--- config.mk ---
export PLATFORM = ihp-sg13g2
export DESIGN_NAME = instruction_fetch_unit
export DESIGN_NICKNAME = d
export VERILOG_FILES = /design/src/rtl/fetch_pkg.sv /design/src/rtl/fetch_queue.sv /design/src/rtl/instruction_fetch_unit.sv
export SDC_FILE = /design/constraint.sdc
export NUM_CORES = 1
export LEC_CHECK = 0
export ABC_AREA = 1
export BUFFER_PORTS_ARGS = -buffer_cell sg13g2_buf_2
export CAP_MARGIN = 20
export CORE_ASPECT_RATIO = 0.75
export CORE_MARGIN = 18
export CORE_UTILIZATION = 55
export CTS_CLUSTER_DIAMETER = 30
export DETAILED_ROUTE_END_ITERATION = 12
export PLACE_DENSITY = 0.8
export SYNTH_ARGS = -nofsm -noshare
export SYNTH_HDL_FRONTEND = slang
export SYNTH_SLANG_ARGS = --single-unit
--- constraint.sdc ---
create_clock -name clk -period 2.7 [get_ports clk]
set_input_delay 0.27 -clock clk [delete_from_list [all_inputs] [get_ports clk]]
set_output_delay 0.27 -clock clk [all_outputs]
set_load 0.02 [all_outputs]
--- src/rtl/fetch_pkg.sv ---
// Shared types and constants for the instruction fetch front end.
package fetch_pkg;

  localparam int FETCH_DATA_W = 32;

  localparam logic [FETCH_DATA_W-1:0] DEFAULT_RESET_PC = 32'h0000_0000;
  localparam logic [FETCH_DATA_W-1:0] PC_STEP          = 32'd4;

  typedef struct packed {
    logic [FETCH_DATA_W-1:0] pc;
    logic [FETCH_DATA_W-1:0] instr;
  } fetch_entry_t;

endpackage

--- src/rtl/fetch_queue.sv ---
// Prefetch FIFO of {pc, instr} entries; clear outranks push and pop.
module fetch_queue
  import fetch_pkg::*;
#(
  parameter  int DEPTH = 4,
  localparam int PTR_W = $clog2(DEPTH),
  localparam int CNT_W = PTR_W + 1
) (
  input  logic             clk,
  input  logic             rst,
  input  logic             push_i,
  input  logic             pop_i,
  input  logic             clear_i,
  input  fetch_entry_t     push_data_i,
  output fetch_entry_t     head_o,
  output logic [CNT_W-1:0] count_o,
  output logic             full_o,
  output logic             empty_o
);

  fetch_entry_t     mem_q [DEPTH];
  logic [PTR_W-1:0] wr_ptr_q;
  logic [PTR_W-1:0] rd_ptr_q;
  logic [CNT_W-1:0] count_q;
  logic             do_push;
  logic             do_pop;

  assign empty_o = (count_q == '0);
  assign full_o  = (count_q == CNT_W'(DEPTH));
  assign do_pop  = pop_i && !empty_o;
  assign do_push = push_i && (!full_o || do_pop);
  assign head_o  = mem_q[rd_ptr_q];
  assign count_o = count_q;

  // Pointers are power-of-two wide, so plain increment wraps modulo DEPTH.
  always_ff @(posedge clk) begin
    if (rst || clear_i) begin
      wr_ptr_q <= '0;
      rd_ptr_q <= '0;
      count_q  <= '0;
    end else begin
      if (do_push) wr_ptr_q <= wr_ptr_q + PTR_W'(1);
      if (do_pop)  rd_ptr_q <= rd_ptr_q + PTR_W'(1);
      count_q <= count_q + CNT_W'(do_push) - CNT_W'(do_pop);
    end
  end

  always_ff @(posedge clk) begin
    if (do_push && !clear_i && !rst) mem_q[wr_ptr_q] <= push_data_i;
  end

endmodule

--- src/rtl/instruction_fetch_unit.sv ---
// Fetch PC, instruction memory reads and prefetch queue for the MIPS core.
// Optional FETCH_BYPASS_EN forwards a response straight to decode when the queue is empty.
module instruction_fetch_unit
  import fetch_pkg::*;
#(
  parameter  int                DATA_W      = FETCH_DATA_W,
  parameter  int                IM_ADDR_W   = 12,
  parameter  int                QUEUE_DEPTH = 4,
  parameter  logic [DATA_W-1:0] RESET_PC    = DATA_W'(DEFAULT_RESET_PC),
  localparam int                CNT_W       = $clog2(QUEUE_DEPTH) + 1
) (
  input  logic                 clk,
  input  logic                 rst,
  input  logic                 redirect_valid,
  input  logic [DATA_W-1:0]    redirect_pc,
  output logic                 im_cs,
  output logic                 im_rd,
  output logic [IM_ADDR_W-1:0] im_addr,
  input  logic [DATA_W-1:0]    im_rdata,
  output logic                 if_valid,
  input  logic                 id_ready,
  output logic [DATA_W-1:0]    if_ir,
  output logic [DATA_W-1:0]    if_pc,
  output logic [DATA_W-1:0]    if_pc4,
  output logic [DATA_W-1:0]    if_se16,
  output logic [CNT_W-1:0]     ifq_count
);

  logic [DATA_W-1:0] fetch_pc_q, fetch_pc_d;
  logic [DATA_W-1:0] tag_pc_q, tag_pc_d;
  logic              inflight_q, inflight_d;
  logic [DATA_W-1:0] issue_pc;
  logic [DATA_W-1:0] head_pc, head_ir;
  logic [CNT_W-1:0]  q_count;
  logic [CNT_W:0]    occupancy;
  logic              issue, ret_valid, pop_hs, push, q_pop;
  logic              q_full, q_empty, bypass_hit;
  fetch_entry_t      push_entry, head_entry;

  // A redirect issues unconditionally since it also empties the queue.
  assign issue_pc  = redirect_valid ? (redirect_pc & ~DATA_W'(3)) : fetch_pc_q;
  assign ret_valid = inflight_q && !redirect_valid && !rst;
  assign pop_hs    = if_valid && id_ready;
  assign occupancy = {1'b0, q_count} + (CNT_W+1)'(inflight_q) - (CNT_W+1)'(pop_hs);
  assign issue     = !rst && (redirect_valid || (occupancy < (CNT_W+1)'(QUEUE_DEPTH)));
  assign im_cs     = issue;
  assign im_rd     = issue;
  assign im_addr   = issue_pc[IM_ADDR_W-1:0];

`ifdef FETCH_BYPASS_EN
  assign bypass_hit = ret_valid && q_empty;
`else
  assign bypass_hit = 1'b0;
`endif

  assign push            = ret_valid && !(bypass_hit && id_ready);
  assign q_pop           = id_ready && !q_empty && !rst;
  assign push_entry.pc    = FETCH_DATA_W'(tag_pc_q);
  assign push_entry.instr = FETCH_DATA_W'(im_rdata);

  fetch_queue #(
    .DEPTH (QUEUE_DEPTH)
  ) u_queue (
    .clk         (clk),
    .rst         (rst),
    .push_i      (push),
    .pop_i       (q_pop),
    .clear_i     (redirect_valid),
    .push_data_i (push_entry),
    .head_o      (head_entry),
    .count_o     (q_count),
    .full_o      (q_full),
    .empty_o     (q_empty)
  );

  always_comb begin
    head_pc = '0;
    head_ir = '0;
    if (!rst && !q_empty) begin
      head_pc = DATA_W'(head_entry.pc);
      head_ir = DATA_W'(head_entry.instr);
    end else if (!rst && bypass_hit) begin
      head_pc = tag_pc_q;
      head_ir = im_rdata;
    end
  end

  assign if_valid  = !rst && (!q_empty || bypass_hit);
  assign if_pc     = head_pc;
  assign if_ir     = head_ir;
  assign if_pc4    = if_valid ? head_pc + DATA_W'(PC_STEP) : '0;
  assign if_se16   = {{(DATA_W-16){head_ir[15]}}, head_ir[15:0]};
  assign ifq_count = q_count;

  always_comb begin
    fetch_pc_d = fetch_pc_q;
    tag_pc_d   = tag_pc_q;
    inflight_d = issue;
    if (issue) begin
      fetch_pc_d = issue_pc + DATA_W'(PC_STEP);
      tag_pc_d   = issue_pc;
    end
  end

  always_ff @(posedge clk) begin
    if (rst) begin
      fetch_pc_q <= RESET_PC;
      tag_pc_q   <= '0;
      inflight_q <= 1'b0;
    end else begin
      fetch_pc_q <= fetch_pc_d;
      tag_pc_q   <= tag_pc_d;
      inflight_q <= inflight_d;
    end
  end

  logic unused_full;
  assign unused_full = q_full;

endmodule
==> results of run 1 <==
[report_power, final]
part,internal [mW],switching (mW),total (mW)
registers,6.95,0.0940,7.04
clock network,6.63,2.33,8.96
logic,0.259,0.445,0.704
[worst min-delay path by stage]
stage / to / from
floorplan: u_queue.mem_q[0][0] / u_queue.mem_q[0][0]
global placement: u_queue.mem_q[1][63] / u_queue.mem_q[1][63]
detailed placement: u_queue.mem_q[1][35] / u_queue.mem_q[1][35]
CTS: u_queue.mem_q[0][27] / im_rdata[27]
global route: u_queue.mem_q[0][27] / im_rdata[27]
finish: u_queue.mem_q[1][27] / im_rdata[27]
[kinds of logic after synthesis]
kind of cell,count (synthesis)
buf+inv,421
xor+xnor,24
simple gates,681
other cells,1
flops,328
compound gates,561
[state kept, by name, summed over array words and instances, names as in the netlist, named ones only]
name and cells:
u_queue.mem_q 256, fetch_pc_q 32, u_queue.count_o 3, u_queue.wr_ptr_q 2, u_queue.rd_ptr_q 2, inflight_q 1
tag_pc_q 30
[final cells by class]
| class | instances | area (um^2) |
|---|---|---|
| fillers | 2049 | 11900 |
| inverters | 246 | 1390 |
| repair buffers | 566 | 4990 |
| multi-input cells | 1266 | 11100 |
| tie cells | 328 | 2380 |
| clock inverters | 44 | 296 |
| flip-flops and latches | 328 | 16100 |
| clock buffers | 131 | 5570 |
[layer usage]
layer   wire [um]  global-route usage  vias up  share of wire
Metal3      29900               0.190      729           0.42
Metal5         61                   0        -        0.00086
Metal1          -                   -     8113              -
Metal4       5020              0.0139        7          0.071
Metal2      35800               0.327     7324           0.51
[timing repair]
| action | 4_1_cts | 5_1_grt |
|---|---|---|
| cloned | 0 | 0 |
| setup buffers | 183 | 31 |
| pin swaps | 21 | 24 |
| resized for setup | 49 | 75 |
| endpoints found under the setup margin | 27 | 57 |
[through the flow]
stage               TNS, ns  worst slack, ns
floorplan           -0.0121          -0.0121
global placement    -0.0996          -0.0515
detailed placement   -0.818           -0.199
CTS                   -7.47           -0.479
global route         -13.34           -0.915
finish                -9.40           -0.715
[placed cells by master, fill, tap and decap left out, drive strengths merged, types with 10 or more instances in the layout]
cell type / synthesis / routed
inv: 246 / 290
nand2b: 92 / 92
nand3: 80 / 80
nor2b: 10 / 10
dfrbpq: 328 / 328
nor3: 22 / 22
xor2: 11 / 11
o21ai: 402 / 402
nor2: 58 / 58
nand4: 11 / 11
xnor2: 13 / 13
tiehi: 1 / 328
a21oi: 154 / 154
buf: 175 / 697
nand2: 402 / 402
[synthesized netlist by cell type (all sizes together), types with 11 or more instances]
| cell type | count |
|---|---|
| nand3 | 80 |
| xnor2 | 13 |
| dfrbpq | 328 |
| nand4 | 11 |
| inv | 246 |
| nor3 | 22 |
| nand2b | 92 |
| nor2 | 58 |
| o21ai | 402 |
| buf | 175 |
| nand2 | 402 |
| xor2 | 11 |
| a21oi | 154 |
[worst max-delay path: cells and delay by family (launching register included)]
| kind | cells | cell delay, ns |
|---|---|---|
| flops | 1 | 0.20 |
| buf+inv | 8 | 0.65 |
| compound gates | 2 | 0.15 |
| simple gates | 18 | 1.74 |
==> flow_summary_export.csv, run 1 <==
group,metric,value,unit
grt,grt_usage,0.128,
finish,insertedDiodeCount,0,
yosys,yosys.area.top_type,"dfrbpq_1",
timing,setup_viol,19,
clock_network,clk_pin_slew,0.02,ns
worst_setup_path,path_class,"flop to primary output",
worst_setup_path,ff2ff_path_depth,26,
yosys,syn_area,29800,um^2
yosys,synth.avg_cell_area,14.8,um^2
place,dpl.hpwl,47600,um
finish,syn_to_final_growth,40.5,%
floorplan,core-area,53800,um^2
outcome,violations,"fanout limit, setup timing",
drt,drtAntennaViolNets,0,
clock_network,cts.sinks,328,
floorplan,die_w,305,um
floorplan,die-area,72400,um^2
finish,instances_no_fill,2909,
worst_setup_path,endpoint,"if_pc4[21]",
timing,period_minus_slack,3.42,ns
power_and_ir_drop,total_power,16.7,mW
run,cap_violations,0,
drt,via_count,16173,
yosys,synth_seq_area_share,0.540,
grt,grt_pass1_wl,111000,um
clock_network,cts_buffers,100,
clock_network,cts_buffer_depth,3,
yosys,yosysTopAreaCellShare,0.540,
drt,drt_iter0_drc,1078,
power_and_ir_drop,ir_drop,6870,uV
timing,whs,0.0977,ns
finish,final_nets,2904,
clock_network,cts_root_buffer,"buf_8",
yosys,muxShareOfSynthArea,0,
worst_hold_path,holdPathStages,3,
worst_hold_path,hp-class,"primary input to flop",
clock_network,hold_buffers,0,
power_and_ir_drop,p_per_area,400,nW/um^2
worst_setup_path,crit_required,2.43,ns
worst_setup_path,arrival,3.15,ns
yosys,synth-simple-area-share,0.185,
worst_setup_path,setup.worst_path.end_class,"primary output",
yosys,yosysUniqueCellTypes,31,
worst_setup_path,slowest_delay,0.20,ns
floorplan,start_util,0.554,
grt,grt_pass1_vias,16323,
timing,fmax,293,MHz
worst_setup_path,rr_startpoint,"u_queue.count_o[1]",
yosys,netlist_instances,2016,
place,portBuffers,211,
grt,grt_max_degree,17,
timing,slew_headroom,0.809,
worst_setup_path,worst_path_most_repeated_cell,"nor2_2",
floorplan,io_pins,214,
finish,fin_area,41800,um^2
drt,detail_route.wl_per_cell,24.3,um
timing,final.setup_skew,0.0251,ns
grt,antenna_found_initial,0,
yosys,synth-xor-area-share,0.0117,
clock_network,clk-insertion-delay-late,0.42,ns
drt,drc,0,
clock_network,htreeDepth,4,
timing,period_share,1.26,
yosys,synth-compound-area-share,0.172,
yosys,synth_comb_area_leader,"simple AND/OR/NAND/NOR gates",
drt,routed_wl,70700,um
timing,final.setup.worst_slack,-0.715,ns
timing,hold_viol_final,0,
floorplan,dieHeight,238,um
worst_setup_path,r2r_slack,0.27,ns
worst_setup_path,cp_slowest_cell,"dfrbpq_2",
worst_setup_path,startpoint_type,"flop",
timing,worstMarginPinSlew,0.479,ns
grt,overflow,0,
place,postPlaceCellArea,34600,um^2
outcome,status,"complete, but fails checks",
finish,fin_util,0.778,
yosys,yosysWarnings,1,
power_and_ir_drop,leakage,1130,nW
drt,drt_first_pass_iters,5,
drt,viasPerCell,5.56,
finish,drive_gt1_frac,0.173,
worst_setup_path,path_max_fanout,7,
timing,slew_violations,0,
clock_network,cts_tree,"built",
place,place.gp.congestion,0.546,
worst_setup_path,reg2reg_to,"u_queue.count_o[1]",
yosys,synth_seq_cells,328,
floorplan,row_count,53,
floorplan,taps,0,
timing,rsz0062_at_grt,"true",
yosys,ys.flop_type,"dfrbpq_1",
yosys,yosys-top-cells-area,"dfrbpq_1, o21ai_1, nand2_1, a21oi_1, inv_1",
timing,fanout_violations,1,
place,place_inst,2629,
Note: power is estimated with default switching activity, not from simulation.
==> run 2: changes to the inputs <==
PLACE_DENSITY = 0.86   (was 0.8)
==> run 2 against run 1 <==
  * The run still ends with fanout limit, setup timing unresolved
  * Core utilization is 0.60 points lower
  * Global-route usage is 1.6 points higher
  * Sequential cell count stayed put
  * Clock power is 1% higher
==> flow_summary_export.csv, run 2 (same netlist as run 1, synthesis figures left out) <==
group,metric,value,unit
clock_network,htreeDepth,4,
clock_network,hold_buffers,0,
finish,top_regs,"u_queue.mem_q x256, fetch_pc_q x32, tag_pc_q x30",
worst_setup_path,r2r_slack,0.19,ns
worst_hold_path,holdPathStages,3,
drt,via_count,17052,
timing,period_minus_slack,3.47,ns
drt,routed_wl,80800,um
outcome,violations,"fanout limit, setup timing",
floorplan,taps,0,
floorplan,dieHeight,238,um
worst_setup_path,path_max_fanout,3,
timing,final.setup_skew,0.0124,ns
clock_network,cts_root_buffer,"buf_8",
place,portBuffers,211,
grt,grt_pass1_wl,122000,um
finish,insertedDiodeCount,0,
timing,slew_headroom,0.877,
worst_setup_path,reg2reg_to,"fetch_pc_q[28]",
finish,syn_to_final_growth,39.4,%
worst_setup_path,crit_required,2.43,ns
clock_network,cts_buffers,99,
timing,setup_viol,21,
grt,overflow,0,
power_and_ir_drop,total_power,16.9,mW
clock_network,clk_pin_slew,0.02,ns
drt,metal2Wirelength,40000,um
floorplan,die-area,72400,um^2
finish,final_cell_mix,"o21ai_1, nand2_1, tiehi",
finish,layout_commonest_cell,"o21ai_1",
finish,largest_reg_flops,256,
grt,grt_usage,0.144,
power_and_ir_drop,ir_drop,7940,uV
timing,worstMarginPinSlew,0.308,ns
worst_setup_path,path_class,"flop to primary output",
drt,dr_wl_metal3,31500,um
drt,viasPerCell,5.92,
clock_network,cts.sinks,328,
finish,final_nets,2876,
timing,whs,0.0998,ns
power_and_ir_drop,p_per_area,407,nW/um^2
worst_hold_path,hp-class,"primary input to flop",
floorplan,start_util,0.554,
worst_setup_path,rr_startpoint,"fetch_pc_q[3]",
clock_network,cts_buffer_depth,3,
timing,slew_violations,0,
drt,drt_first_pass_iters,5,
grt,antenna_found_initial,0,
drt,detail_route.wl_per_cell,28.1,um
drt,drc,0,
floorplan,die_w,305,um
drt,drt_iter0_drc,1609,
finish,fill_cells,1958,
place,dpl.hpwl,48600,um
grt,grt_max_degree,17,
worst_setup_path,ff2ff_path_depth,17,
floorplan,row_count,53,
timing,period_share,1.28,
clock_network,cts_tree,"built",
timing,fmax,288,MHz
power_and_ir_drop,leakage,1160,nW
timing,rsz0062_at_grt,"true",
outcome,status,"complete, but fails checks",
finish,top_register,"u_queue.mem_q",
worst_setup_path,setup.worst_path.end_class,"primary output",
worst_setup_path,arrival,3.20,ns
worst_setup_path,startpoint,"u_queue.mem_q[0][34]",
floorplan,io_pins,214,
finish,drive_gt1_frac,0.170,
timing,fanout_violations,1,
worst_setup_path,endpoint,"if_pc4[22]",
place,place.gp.congestion,0.566,
timing,hold_viol_final,0,
place,pre_cts_ws,-0.129,ns
worst_setup_path,startpoint_type,"flop",
drt,wl_metal4,9120,um
run,cap_violations,0,
grt,grt_pass1_vias,16751,
clock_network,clk-insertion-delay-late,0.41,ns
drt,drtAntennaViolNets,0,
timing,final.setup.worst_slack,-0.767,ns
floorplan,core-area,53800,um^2
run 2: cell types whose count changed in the layout (fill, tap and decap cells not counted), moves of 2 or more:
cell / delta
dfrbpq_2: -2
inv_4: +3
nand2_1: +5
buf_2: +7
buf_1: -26
nand2_2: -5
buf_16: +2
buf_8: -11
dfrbpq_1: +2
run 2: report_power, final:
part           switching, mW  internal [mW]
Combinational          0.484          0.249
Clock                   2.43           6.67
Sequential             0.106           6.95
run 2: area by class of cell:
type                       count  area, um^2  share of cell area
sequential                   328       16100               0.387
inverter                     246        1370              0.0330
clock inverter                44         314             0.00756
multi-input combinational   1266       11100               0.267
timing repair buffer         539        4680               0.113
tie                          328        2380              0.0574
clock buffer                 130        5590               0.135
run 2: repair_timing:
item / 4_1_cts / 5_1_grt
resized for setup: 26 / 49
setup buffers: 125 / 21
cloned: 0 / 0
setup endpoints to repair: 20 / 43
pin swaps: 10 / 23
run 2: per-stage QoR:
step / cell area (um^2) / util / std cells / TNS (ns)
after floorplan: 32200 / - / 2343 / -0.0121
after global placement: 34600 / 0.644 / 2629 / -0.0348
after detailed placement: 34600 / 0.644 / 2629 / -0.960
after CTS: 41500 / 0.773 / 2928 / -6.97
after global routing: 41500 / 0.772 / 2881 / -14.92
final: 41500 / 0.772 / 2881 / -10.46
run 2: per-layer routing:
layer / up-vias / GRT usage / part of all wire
Metal1: 8045 / - / -
Metal2: 7843 / 0.378 / 0.50
Metal3: 1142 / 0.193 / 0.39
Metal4: 22 / 0.0330 / 0.11
Metal5: - / 0.0000470 / 0.0020
run 2: worst min path at each step:
| stage | from | slack, ns | to |
|---|---|---|---|
| after global placement | u_queue.mem_q[0][25] | 0.28 | u_queue.mem_q[0][25] |
| after floorplan | u_queue.mem_q[0][0] | 0.27 | u_queue.mem_q[0][0] |
| after CTS | im_rdata[6] | 0.06 | u_queue.mem_q[0][6] |
| after global routing | im_rdata[27] | 0.07 | u_queue.mem_q[0][27] |
| final | im_rdata[28] | 0.1 | u_queue.mem_q[3][28] |
| after detailed placement | u_queue.mem_q[1][3] | 0.28 | u_queue.mem_q[1][3] |
run 2: worst max-delay path, cell delays in order, from the launching register on:
cell,delay [ns]
dfrbpq_1,0.20
inv_1,0.06
o21ai_1,0.16
nand2_1,0.11
nor2_2,0.10
nand2_2,0.08
nor2_2,0.09
inv_2,0.05
nor2_2,0.09
nand2_2,0.08
nor2_2,0.09
nand2_2,0.08
nor2b_2,0.07
nand2_2,0.07
nor2_2,0.11
nand2b_1,0.15
nor2_2,0.10
inv_2,0.06
nor4_2,0.11
buf_2,0.15
and2_2,0.14
inv_2,0.05
nor3_2,0.11
nand2_2,0.09
nor2_2,0.11
nor2_2,0.06
nor2_2,0.11
buf_8,0.11
==> run 3: changes to the inputs <==
CORE_UTILIZATION = 35   (was 55)
PLACE_DENSITY = 0.61   (was 0.86)
==> run 3 against run 2 <==
  * The flow still finishes with violations (fanout limit, setup timing)
  * Non-clock buffer count up 32
  * Core utilization down 27 points
  * Register-to-register slack better by 0.09 ns
  * Fmax up 9.4%
  * Critical path depth up 4
  * Clock skew about the same
  * First-iteration DRC count down 53%
  * Die area up 49%
  * Setup slack better by 0.30 ns
  * Sequential cell count unchanged
  * Largest cell class unchanged
  * Largest power group unchanged
==> flow_summary_export.csv, run 3 (same netlist as run 1, synthesis figures left out) <==
group,metric,value,unit
outcome,status,"complete, but fails checks",
outcome,violations,"fanout limit, setup timing",
timing,slew_headroom,0.823,
worst_setup_path,path_class,"flop to primary output",
grt,grt_pass1_wl,101000,um
finish,fin_area,41700,um^2
grt,antenna_found_initial,0,
floorplan,die-area,108000,um^2
power_and_ir_drop,leakage,2930,nW
worst_setup_path,setup.worst_path.end_class,"primary output",
grt,grt_max_degree,17,
drt,drc,0,
finish,top_register,"u_queue.mem_q",
finish,syn_to_final_growth,40.2,%
worst_setup_path,cp_slowest_cell,"dfrbpq_2",
grt,grt.busiest_layer,"Metal2",
finish,final_cell_mix,"o21ai_1, nand2_1, tiehi",
finish,instances_no_fill,2922,
drt,detail_route.wl_per_cell,22.5,um
power_and_ir_drop,p_int,14.0,mW
drt,drt_iter0_drc,755,
clock_network,cts_buffers,109,
timing,final.setup_skew,0.0124,ns
timing,hold_viol_final,0,
clock_network,cts_buffer_depth,3,
timing,rsz0062_at_grt,"true",
worst_setup_path,path_max_fanout,8,
grt,metal3_usage,0.124,
grt,use_metal2,0.185,
floorplan,io_pins,214,
power_and_ir_drop,p_per_area,405,nW/um^2
power_and_ir_drop,comb_power_share,0.040,
floorplan,row_count,66,
finish,insertedDiodeCount,0,
timing,slew_violations,0,
power_and_ir_drop,total_power,16.9,mW
drt,routed_wl,65700,um
grt,overflow,0,
timing,worstMarginPinSlew,0.445,ns
place,postPlaceCellArea,34600,um^2
finish,fill_cells,4840,
worst_setup_path,worst_path_most_repeated_cell,"buf_1",
timing,fanout_violations,1,
grt,metal4_usage,0.00375,
power_and_ir_drop,clockPowerShare,0.544,
timing,period_share,1.17,
place,dpl.hpwl,48500,um
power_and_ir_drop,p_sw_frac,0.168,
finish,largest_reg_flops,256,
drt,via_count,15167,
floorplan,start_util,0.355,
power_and_ir_drop,p_switching,2.84,mW
timing,setup_viol,18,
place,place.gp.congestion,0.494,
timing,period_minus_slack,3.17,ns
worst_hold_path,hp-class,"primary input to flop",
clock_network,htreeDepth,4,
grt,grt_pass1_vias,15498,
floorplan,taps,0,
place,portBuffers,211,
timing,fmax,315,MHz
power_and_ir_drop,ir_drop,10600,uV
worst_setup_path,crit_required,2.43,ns
finish,final_nets,2918,
timing,final.setup.worst_slack,-0.470,ns
clock_network,clk-insertion-delay-late,0.33,ns
clock_network,clk_pin_slew,0.02,ns
drt,viasPerCell,5.19,
clock_network,cts_root_buffer,"buf_16",
drt,drt_first_pass_iters,5,
clock_network,cts_tree,"built",
finish,top_regs,"u_queue.mem_q x256, fetch_pc_q x32, tag_pc_q x30",
worst_setup_path,slowest_delay,0.23,ns
clock_network,cts.sinks,328,
timing,whs,0.194,ns
run,cap_violations,0,
worst_setup_path,arrival,2.90,ns
floorplan,die_w,373,um
finish,layout_commonest_cell,"o21ai_1",
finish,regArea,16100,um^2
finish,drive_gt1_frac,0.167,
drt,drtAntennaViolNets,0,
floorplan,dieHeight,289,um
floorplan,core-area,83900,um^2
power_and_ir_drop,pwr-share-seq,0.417,
grt,grt_usage,0.0770,
finish,multiInputGateArea,11100,um^2
worst_setup_path,startpoint_type,"flop",
place,place_inst,2638,
[run 3: what timing repair did]
action	4_1_cts	5_1_grt
endpoints found under the setup margin	34	47
hold buffers	0	0
setup buffers	86	64
resized for setup	31	50
pin swaps	9	18
[run 3: layout make-up]
class                   count  area share
tie cells                 328      0.0570
inverters                 246      0.0327
multi-input cells        1266       0.265
clock buffers             136       0.137
clock inverters            47     0.00813
repair buffers            571       0.115
flip-flops and latches    328       0.385
[run 3: metrics by stage]
stage / TNS (ns) / worst slack [ns] / utilization
2_1_floorplan: -0.0121 / -0.0121 / -
3_3_place_gp: -0.153 / -0.0748 / 0.412
3_5_place_dp: -0.750 / -0.179 / 0.412
4_1_cts: -3.96 / -0.333 / 0.493
5_1_grt: -10.94 / -0.717 / 0.497
6_report: -6.03 / -0.470 / 0.497
[run 3: path summary, 6_finish.rpt]
check,to,slack [ns],cells past startpoint,startpoint
max,if_pc4[4],-0.47,31,flop
min,u_queue.mem_q[2][30],0.19,3,im_rdata[30]
max reg2reg,fetch_pc_q[30],0.28,16,fetch_pc_q[3]
min reg2reg,u_queue.mem_q[0][4],0.28,2,u_queue.mem_q[0][4]
[run 3: per-layer routing]
metal   vias up  wire length [um]  part of all wire
Metal1     8155                 -                 -
Metal2     6690             34800              0.53
Metal3      320             28300              0.43
Metal4        2              2640             0.040
Metal5        -                11           0.00017
[run 3: power by group through the flow]
stage	clock (mW)	combinational [mW]	sequential, mW
final	9.18	0.669	7.04
after global routing	9.49	0.761	7.06
after CTS	9.24	0.661	7.04
after detailed placement	0	0.651	7.08
after global placement	0	0.636	7.07
after floorplan	0	0.467	7.05
[run 3: critical path, delay by kind of cell (launching register included)]
| family | cells | cell delay (ns) |
|---|---|---|
| compound gates | 3 | 0.20 |
| buf+inv | 24 | 1.73 |
| flops | 1 | 0.23 |
| simple gates | 4 | 0.40 |
